## src/rtl/calc_pkg.sv

```systemverilog
// Shared types and constants for the calculator sequencer.
// State codes, opcode values and MUX1 select encodings.
package calc_pkg;

   typedef enum logic [3:0] {
      IDLE   = 4'd0,
      LOAD_A = 4'd1,
      LOAD_B = 4'd2,
      EXEC   = 4'd3,
      WAIT   = 4'd4,
      WB     = 4'd5,
      OUT    = 4'd6,
      DONE   = 4'd7,
      ERR    = 4'd8
   } state_t;

   localparam int OP_ADD        = 0;
   localparam int OP_SUB        = 1;
   localparam int OP_AND        = 2;
   localparam int OP_OR         = 3;
   localparam int OP_XOR        = 4;
   localparam int OP_LAST_LEGAL = 4;

   localparam logic [1:0] SEL_ALU  = 2'd0;
   localparam logic [1:0] SEL_IN_A = 2'd1;
   localparam logic [1:0] SEL_IN_B = 2'd2;

endpackage

```

## src/rtl/calc_sequencer.sv

```systemverilog
// Control unit: load A, load B, ALU op, writeback, display; one op per go.
// Ports: clk/rst, go/op/src_a/src_b/dst in; datapath controls, CS, done/busy/err out.
module calc_sequencer
   import calc_pkg::*;
#(
   parameter int ADDR_W  = 2,
   parameter int OP_W    = 3,
   parameter int ALU_LAT = 0
) (
   input  logic              clk,
   input  logic              rst,
   input  logic              go,
   input  logic [OP_W-1:0]   op,
   input  logic [ADDR_W-1:0] src_a,
   input  logic [ADDR_W-1:0] src_b,
   input  logic [ADDR_W-1:0] dst,
   output logic [1:0]        s1,
   output logic [ADDR_W-1:0] WA,
   output logic              WE,
   output logic [ADDR_W-1:0] RAA,
   output logic [ADDR_W-1:0] RAB,
   output logic              REA,
   output logic              REB,
   output logic [OP_W-1:0]   C,
   output logic              s2,
   output logic [3:0]        CS,
   output logic              done,
   output logic              busy,
   output logic              err
);

   // WAIT runs ALU_LAT cycles: counter starts at ALU_LAT-1, exits at 0.
   localparam logic [3:0] CNT_INIT =
      (ALU_LAT == 0) ? 4'd0 : 4'(ALU_LAT - 1);

   state_t            state;
   logic [OP_W-1:0]   op_q;
   logic [ADDR_W-1:0] src_a_q;
   logic [ADDR_W-1:0] src_b_q;
   logic [ADDR_W-1:0] dst_q;
   logic [3:0]        cnt;
   logic              legal;

   assign legal = (int'(op) <= OP_LAST_LEGAL);

   always_ff @(posedge clk) begin
      if (!rst) begin
         state   <= IDLE;
         op_q    <= '0;
         src_a_q <= '0;
         src_b_q <= '0;
         dst_q   <= '0;
         cnt     <= '0;
      end else begin
         unique case (state)
            IDLE: begin
               if (go) begin
                  op_q    <= op;
                  src_a_q <= src_a;
                  src_b_q <= src_b;
                  dst_q   <= dst;
                  state   <= legal ? LOAD_A : ERR;
               end
            end
            LOAD_A: state <= LOAD_B;
            LOAD_B: state <= EXEC;
            EXEC: begin
               cnt   <= CNT_INIT;
               state <= (ALU_LAT == 0) ? WB : WAIT;
            end
            WAIT: begin
               if (cnt == 4'd0) state <= WB;
               else cnt <= cnt - 4'd1;
            end
            WB:   state <= OUT;
            OUT:  state <= DONE;
            // Level handshake: go must drop before another start.
            DONE: if (!go) state <= IDLE;
            ERR:  if (!go) state <= IDLE;
            default: state <= IDLE;
         endcase
      end
   end

   always_comb begin
      s1   = SEL_ALU;
      WA   = '0;
      WE   = 1'b0;
      RAA  = '0;
      RAB  = '0;
      REA  = 1'b0;
      REB  = 1'b0;
      C    = '0;
      s2   = 1'b0;
      done = 1'b0;
      busy = 1'b0;
      err  = 1'b0;
      CS   = state;
      unique case (state)
         IDLE: ;
         LOAD_A: begin
            busy = 1'b1;
            s1   = SEL_IN_A;
            WA   = src_a_q;
            WE   = 1'b1;
         end
         LOAD_B: begin
            busy = 1'b1;
            s1   = SEL_IN_B;
            WA   = src_b_q;
            WE   = 1'b1;
         end
         EXEC, WAIT: begin
            busy = 1'b1;
            REA  = 1'b1;
            REB  = 1'b1;
            RAA  = src_a_q;
            RAB  = src_b_q;
            C    = op_q;
         end
         WB: begin
            busy = 1'b1;
            REA  = 1'b1;
            REB  = 1'b1;
            RAA  = src_a_q;
            RAB  = src_b_q;
            C    = op_q;
            s1   = SEL_ALU;
            WA   = dst_q;
            WE   = 1'b1;
         end
         OUT: begin
            busy = 1'b1;
            REA  = 1'b1;
            RAA  = dst_q;
            s2   = 1'b1;
         end
         DONE: begin
            REA  = 1'b1;
            RAA  = dst_q;
            s2   = 1'b1;
            done = 1'b1;
         end
         ERR: err = 1'b1;
         default: ;
      endcase
   end

endmodule

```

## config.mk

```make
export PLATFORM = ihp-sg13g2
export DESIGN_NAME = calc_sequencer
export DESIGN_NICKNAME = d
export VERILOG_FILES = /design/src/rtl/calc_pkg.sv /design/src/rtl/calc_sequencer.sv
export SDC_FILE = /design/constraint.sdc
export NUM_CORES = 1
export LEC_CHECK = 0
export ABC_AREA = 1
export ABC_CLOCK_PERIOD_IN_PS = 900
export BUFFER_PORTS_ARGS = -buffer_cell sg13g2_buf_2
export CAP_MARGIN = 20
export CORE_MARGIN = 24
export CORE_UTILIZATION = 47
export DETAILED_ROUTE_END_ITERATION = 12
export HOLD_SLACK_MARGIN = 0.06
export PLACE_DENSITY_LB_ADDON = 0.1
export SETUP_SLACK_MARGIN = 0.15
export SLEW_MARGIN = 20
export SYNTH_ARGS = -nofsm -noshare
export SYNTH_HDL_FRONTEND = slang
export SYNTH_SLANG_ARGS = --single-unit
```

## constraint.sdc

```tcl
create_clock -name clk -period 0.9 [get_ports clk]
set_input_delay 0.18 -clock clk [delete_from_list [all_inputs] [get_ports clk]]
set_output_delay 0.18 -clock clk [all_outputs]
set_load 0.01 [all_outputs]
```

==> results of run 1 <==
cell usage in the layout (no fill, tap or decap), types with 2 or more instances in the layout:
cell | Yosys | layout
sg13g2_a21oi_1 | 15 | 11
sg13g2_a21oi_2 | 1 | 5
sg13g2_buf_1 | 1 | 40
sg13g2_buf_2 | 0 | 46
sg13g2_buf_4 | 1 | 2
sg13g2_buf_8 | 1 | 4
sg13g2_dfrbpq_1 | 17 | 13
sg13g2_dfrbpq_2 | 0 | 4
sg13g2_inv_1 | 26 | 23
sg13g2_inv_2 | 2 | 6
sg13g2_inv_4 | 0 | 2
sg13g2_nand2_1 | 36 | 19
sg13g2_nand2_2 | 3 | 20
sg13g2_nand2b_1 | 3 | 3
sg13g2_nand3_1 | 3 | 3
sg13g2_nor2_1 | 7 | 4
sg13g2_nor2_2 | 6 | 9
sg13g2_nor2b_1 | 10 | 7
sg13g2_nor2b_2 | 0 | 3
sg13g2_nor3_1 | 3 | 2
sg13g2_nor3_2 | 1 | 2
sg13g2_o21ai_1 | 15 | 15
sg13g2_tiehi | 1 | 17
routing by layer:
metal   track usage  vias to the layer above  part of all wire
Metal4            0                        0             0.052
Metal2        0.147                      547              0.54
Metal1            -                      691                 -
Metal3       0.0771                       46              0.40
Metal5            0                        -                 0
worst min-delay path by stage:
stage / depth (start not counted) / to / startpoint / slack, ns
finish: 3 / src_a_q[1] / src_a[1] / 0.13
global route: 3 / src_a_q[1] / src_a[1] / 0.13
CTS: 3 / src_a_q[1] / src_a[1] / 0.13
detailed placement: 2 / cnt[3] / cnt[3] / 0.26
global placement: 2 / cnt[3] / cnt[3] / 0.26
floorplan: 2 / cnt[3] / cnt[3] / 0.25
worst min-delay path: stages:
cell and delay, ns:
sg13g2_buf_2 0.06, sg13g2_inv_1 0.03, sg13g2_a21oi_1 0.05
layout make-up:
cell class	count	area, sq um	area share
clock buffer	5	45.4	0.0150
clock inverter	3	16.3	0.00541
inverter	28	174	0.0577
multi-input combinational	106	1030	0.343
sequential	17	840	0.278
tie	17	123	0.0409
timing repair buffer	87	786	0.260
sequential cells by signal, summed over array words and instances, names as in the netlist:
signal	flops
CS	4
cnt	4
op_q	3
dst_q	2
src_a_q	2
src_b_q	2
power breakdown:
group | total, mW | switching [mW] | internal [mW]
sequential | 1.47 | 0.132 | 1.34
clock | 0.312 | 0.192 | 0.121
combinational | 2.01 | 1.02 | 0.988
per-stage QoR:
stage          hold WS (ns)  power (mW)
6_report              0.134        3.79
5_1_grt               0.126        4.03
4_1_cts               0.130        3.54
3_5_place_dp          0.262        3.04
3_3_place_gp          0.258        3.00
2_1_floorplan         0.249        2.38
logic make-up after synthesis:
kind of cell	after synthesis	share of synthesized area
and+or+nand+nor	73	0.310
AOI/OAI and AO/OA	32	0.152
xor gates and xnor gates	1	0.00739
buffers and inverters	31	0.103
other	1	0.00370
DFF	17	0.424
timing repair:
action	CTS	global route
endpoints found under the setup margin	37	37
pin swaps	7	9
setup buffers	10	5
resized for setup	17	22
==> results.cfg, run 1 <==
[timing]
max_fanout_violation_count = 0
final-max-slew-violation-count = 0
timing.final.crit_share = 1.33
setup_skew_after_layout_ns = 0.00943
max_clock_freq_ghz = 0.837
postLayoutSetupSlackWorst_ns = -0.295
worst_slew_margin_rel = 0.927
timing.final.hold_violations = 0
tightestPinTransition_ns = 0.184
final.min_clock_period_ns = 1.20
rsz_0062_raised_after_global_routing = yes
setup-tns-final_ns = -7.46
finalSetupViolations = 35

[clock_network]
clockRootBuffer = sg13g2_buf_2
path_clk_slew_ns = 0.07
clock_tree.buffer_depth = 2
clk_latency_ns = 0.20
postCtsHoldBufs = 0
cts-htree-levels = 2
numCtsBuffers = 5
tritoncts = done
cts_sinks = 17

[yosys]
synth_area_leader_cell = sg13g2_dfrbpq_1
synth.top_cell.area_share = 0.424
synth_cell_type_count = 22
mappedNetlistArea_sq_mm = 0.00196
synth-seq-cells = 17
post_synth_inst_count = 155
synth.avg_cell_area_sq_um = 12.7
most_common_cell_in_the_netlist = sg13g2_nand2_1
seq_area_frac_synth = 0.424
synth_common_cells = sg13g2_nand2_1 (36), sg13g2_inv_1 (26), sg13g2_dfrbpq_1 (17)
synth-main-ff-cell = sg13g2_dfrbpq_1
synth.top_cells.by_area = sg13g2_dfrbpq_1 (42%), sg13g2_nand2_1 (13%), sg13g2_inv_1 (7.2%)
synthesis.yosys.warnings = 1

[critical_path]
cp-startpoint = CS[3]
slowest_cell_on_crit_path = sg13g2_dfrbpq_2
critical_path.max_fanout = 5
crit_chain = inv_1, nand2_1, nor3_2, buf_8, nand2_1, nand3_1, buf_2
timing.critical_path.buf_inv = 3
crit_path_end = WA[0]
worstSetupPathType = reg2out
crit-reg2reg-launch = CS[1]
cp.depth = 7
slowest_delay_ns = 0.22
required_time_of_the_critical_path_ns = 0.72
setup.reg_to_reg.worst_slack_ns = -0.25
reg2reg_depth = 8
crit_family = simple AND/OR/NAND/NOR gates
crit_path_frequent_cell = sg13g2_nand2_1
timing.critical_path.to_type = output port
cp_data_arrival_time_ns = 1.02
critPathLaunchType = flip-flop
critical_path.reg2reg.endpoint = dst_q[1]

[finish]
num_antenna_cells = 0
finalCoreUtilization = 0.776
final_area_sq_mm = 0.00302
syn2layout_area_growth_pct = 53.8
layout-drive-gt1-share = 0.392
layout.nets = 274
num-fill-cells = 183
stdcell_count = 263

[floorplan]
core.rowCount = 16
coreArea_sq_mm = 0.00389
taps = 0
initial_utilization = 0.505
pin_count = 34
die_y_um = 113
floorplan.die.width_um = 113
fp.dieArea_sq_mm = 0.0127

[placement]
dp_worst_setup_slack_ns = -0.0726
io_buffer_count = 33
dpl.hpwl_um = 3560
dp_cells = 240
placed_area_sq_mm = 0.00268
routabilityCongestion = 0.507

[grt]
pin_count_of_the_biggest_net_entering_global_routing = 9
grt_overflow_total = 0
grt_pass1_wl_um = 7450
grt_use_total = 0.0539
grt_pass1_vias = 1225
antenna_violations_before_repair = 0

[detailed_routing]
wl_per_cell_um = 19.4
detail_route.drc_violations = 0
drt-pass1-iter-count = 4
antenna_violating_nets_remaining = 0
first_iter_violations = 84
route.metal3.wl_um = 2060
wl_metal4_um = 267
route.vias.total = 1284
avgViaCountPerCell = 4.88
routed_wirelength_um = 5110
metal2Wirelength_um = 2780

[run_status]
violations = setup timing
run_status = finished with violations

[power]
power_density_over_the_cells_mw_per_mm2 = 1260
vdd_drop_max_uv = 14800
total_leakage_power_nw = 75.7

[run]
max_cap_viol_count = 0

[hold_path]
class_of_the_worst_hold_path = in2reg
Note: power is estimated with default switching activity, not from simulation.
==> inputs of run 2 (changes only) <==
--- a/config.mk
+++ b/config.mk
@@ -14,7 +14,6 @@
 export DETAILED_ROUTE_END_ITERATION = 12
 export HOLD_SLACK_MARGIN = 0.06
 export PLACE_DENSITY_LB_ADDON = 0.1
-export SETUP_SLACK_MARGIN = 0.15
 export SLEW_MARGIN = 20
 export SYNTH_ARGS = -nofsm -noshare
 export SYNTH_HDL_FRONTEND = slang
==> results.cfg, run 2 (synthesized netlist as in run 1, its figures left out) <==
[power]
combPwrFrac = 0.565
power.share.clock = 0.073
total_leakage_power_nw = 69.9
power.share.switching = 0.349
cellInternalPower_mw = 2.66
total_switching_power_mw = 1.43
seqPwrFrac = 0.362
power_density_over_the_cells_mw_per_mm2 = 1270
vdd_drop_max_uv = 23900

[finish]
num_antenna_cells = 0
layout-drive-gt1-share = 0.388
num-fill-cells = 159
stdcell_count = 276
layout.nets = 287
syn2layout_area_growth_pct = 63.6
most-common-layout-cells = sg13g2_buf_2 (50), sg13g2_buf_1 (45), sg13g2_inv_1 (22), sg13g2_nand2_1 (20), sg13g2_nand2_2 (19)
most_common_cell_after_layout_fill_and_taps_aside = sg13g2_buf_2

[hold_path]
min_from = src_a[1]
class_of_the_worst_hold_path = in2reg

[run_status]
run_status = finished with violations
violations = setup timing

[placement]
io_buffer_count = 33
dp_cells = 238
dpl.hpwl_um = 3750
routabilityCongestion = 0.528

[detailed_routing]
route.metal3.wl_um = 2220
wl_metal4_um = 315
first_iter_violations = 132
wl_per_cell_um = 20.3
detail_route.drc_violations = 0
antenna_violating_nets_remaining = 0
drt-pass1-iter-count = 4
avgViaCountPerCell = 5.07
metal2Wirelength_um = 3060
route.vias.total = 1399
routed_wirelength_um = 5600

[critical_path]
cp_data_arrival_time_ns = 1.01
crit-reg2reg-launch = CS[3]
timing.critical_path.to_type = output port
critPathLaunchType = flip-flop
worstSetupPathType = reg2out
critical_path.max_fanout = 4
required_time_of_the_critical_path_ns = 0.72
cp-startpoint = CS[2]

[timing]
setup_skew_after_layout_ns = 0.00332
rsz_0062_raised_after_global_routing = yes
postLayoutSetupSlackWorst_ns = -0.291
final-max-slew-violation-count = 0
max_clock_freq_ghz = 0.840
timing.final.hold_violations = 0
worst_slew_margin_rel = 0.930
timing.final.crit_share = 1.32
tightestPinTransition_ns = 0.176
max_fanout_violation_count = 0
final.min_clock_period_ns = 1.19
finalSetupViolations = 36
setup-tns-final_ns = -6.36

[floorplan]
fp.dieArea_sq_mm = 0.0127
die_y_um = 113
floorplan.die.width_um = 113
initial_utilization = 0.505
coreArea_sq_mm = 0.00389
core.rowCount = 16
pin_count = 34
taps = 0

[clock_network]
numCtsBuffers = 5
clockRootBuffer = sg13g2_buf_2
tritoncts = done
cts_sinks = 17
cts-htree-levels = 2
path_clk_slew_ns = 0.06
clk_latency_ns = 0.19
clock_tree.buffer_depth = 2

[grt]
grt_pass1_vias = 1362
pin_count_of_the_biggest_net_entering_global_routing = 9
grt_pass1_wl_um = 8370
grt_overflow_total = 0
antenna_violations_before_repair = 0
grt_use_total = 0.0619

[run]
max_cap_viol_count = 0
==> run 2: changes by cell type in the layout (fill, tap and decap cells not counted), moves of 2 or more <==
cell | before | now
sg13g2_buf_4 | 2 | 0
sg13g2_buf_8 | 4 | 9
sg13g2_buf_2 | 46 | 50
sg13g2_buf_1 | 40 | 45
sg13g2_inv_4 | 2 | 4
==> run 2: power groups by stage <==
stage | clock network, mW | registers [mW] | logic [mW]
after global routing | 0.345 | 1.50 | 2.50
after global placement | 0 | 1.46 | 1.47
after detailed placement | 0 | 1.47 | 1.51
after floorplan | 0 | 1.47 | 0.866
final | 0.298 | 1.48 | 2.31
after CTS | 0.307 | 1.47 | 1.88
==> run 2: stage by stage <==
step / setup slack, ns / total power [mW] / hold slack (ns) / cell area (sq um) / utilization
floorplan: -0.00203 / 2.34 / 0.249 / 2090 / -
global placement: -0.0711 / 2.93 / 0.257 / 2610 / 0.671
detailed placement: -0.131 / 2.98 / 0.260 / 2620 / 0.673
CTS: -0.253 / 3.65 / 0.136 / 2980 / 0.767
global route: -0.416 / 4.34 / 0.120 / 3210 / 0.826
finish: -0.291 / 4.09 / 0.147 / 3210 / 0.826
==> run 2: critical path, cell delays in order, from the launching register on <==
cell             delay, ns
sg13g2_dfrbpq_2       0.23
sg13g2_inv_4          0.04
sg13g2_nor2_2         0.10
sg13g2_nand2_1        0.13
sg13g2_nor2_1         0.10
sg13g2_nor3_1         0.08
sg13g2_nand2b_1       0.06
sg13g2_buf_2          0.09
==> run 2: path summary, 6_finish.rpt <==
| path | to | depth (start not counted) | slack, ns |
|---|---|---|---|
| worst max-delay path | busy | 7 | -0.29 |
| worst min-delay path | src_a_q[1] | 3 | 0.15 |
| worst max register to register | op_q[0] | 8 | -0.19 |
| worst min register to register | cnt[3] | 2 | 0.28 |
==> run 2: area by class of cell <==
| class | count | area [sq um] | area share |
|---|---|---|---|
| multi-input cells | 106 | 1010 | 0.315 |
| repair buffers | 100 | 992 | 0.309 |
| clock inverters | 3 | 16.3 | 0.00508 |
| clock buffers | 5 | 45.4 | 0.0141 |
| inverters | 28 | 183 | 0.0571 |
| tie cells | 17 | 123 | 0.0384 |
| flip-flops and latches | 17 | 840 | 0.262 |
==> run 2: per-layer routing <==
metal   part of all wire  GRT usage  vias up
Metal4             0.056    0.00607        0
Metal3              0.40     0.0887       51
Metal1                 -          -      713
Metal5                 0          0        -
Metal2              0.55      0.163      635
==> run 2: repair_timing <==
item	CTS	global route
gates cloned	0	0
setup endpoints to repair	28	36
gates resized for setup	35	30
setup buffers	24	14
pin swaps	16	10
hold buffers	0	0
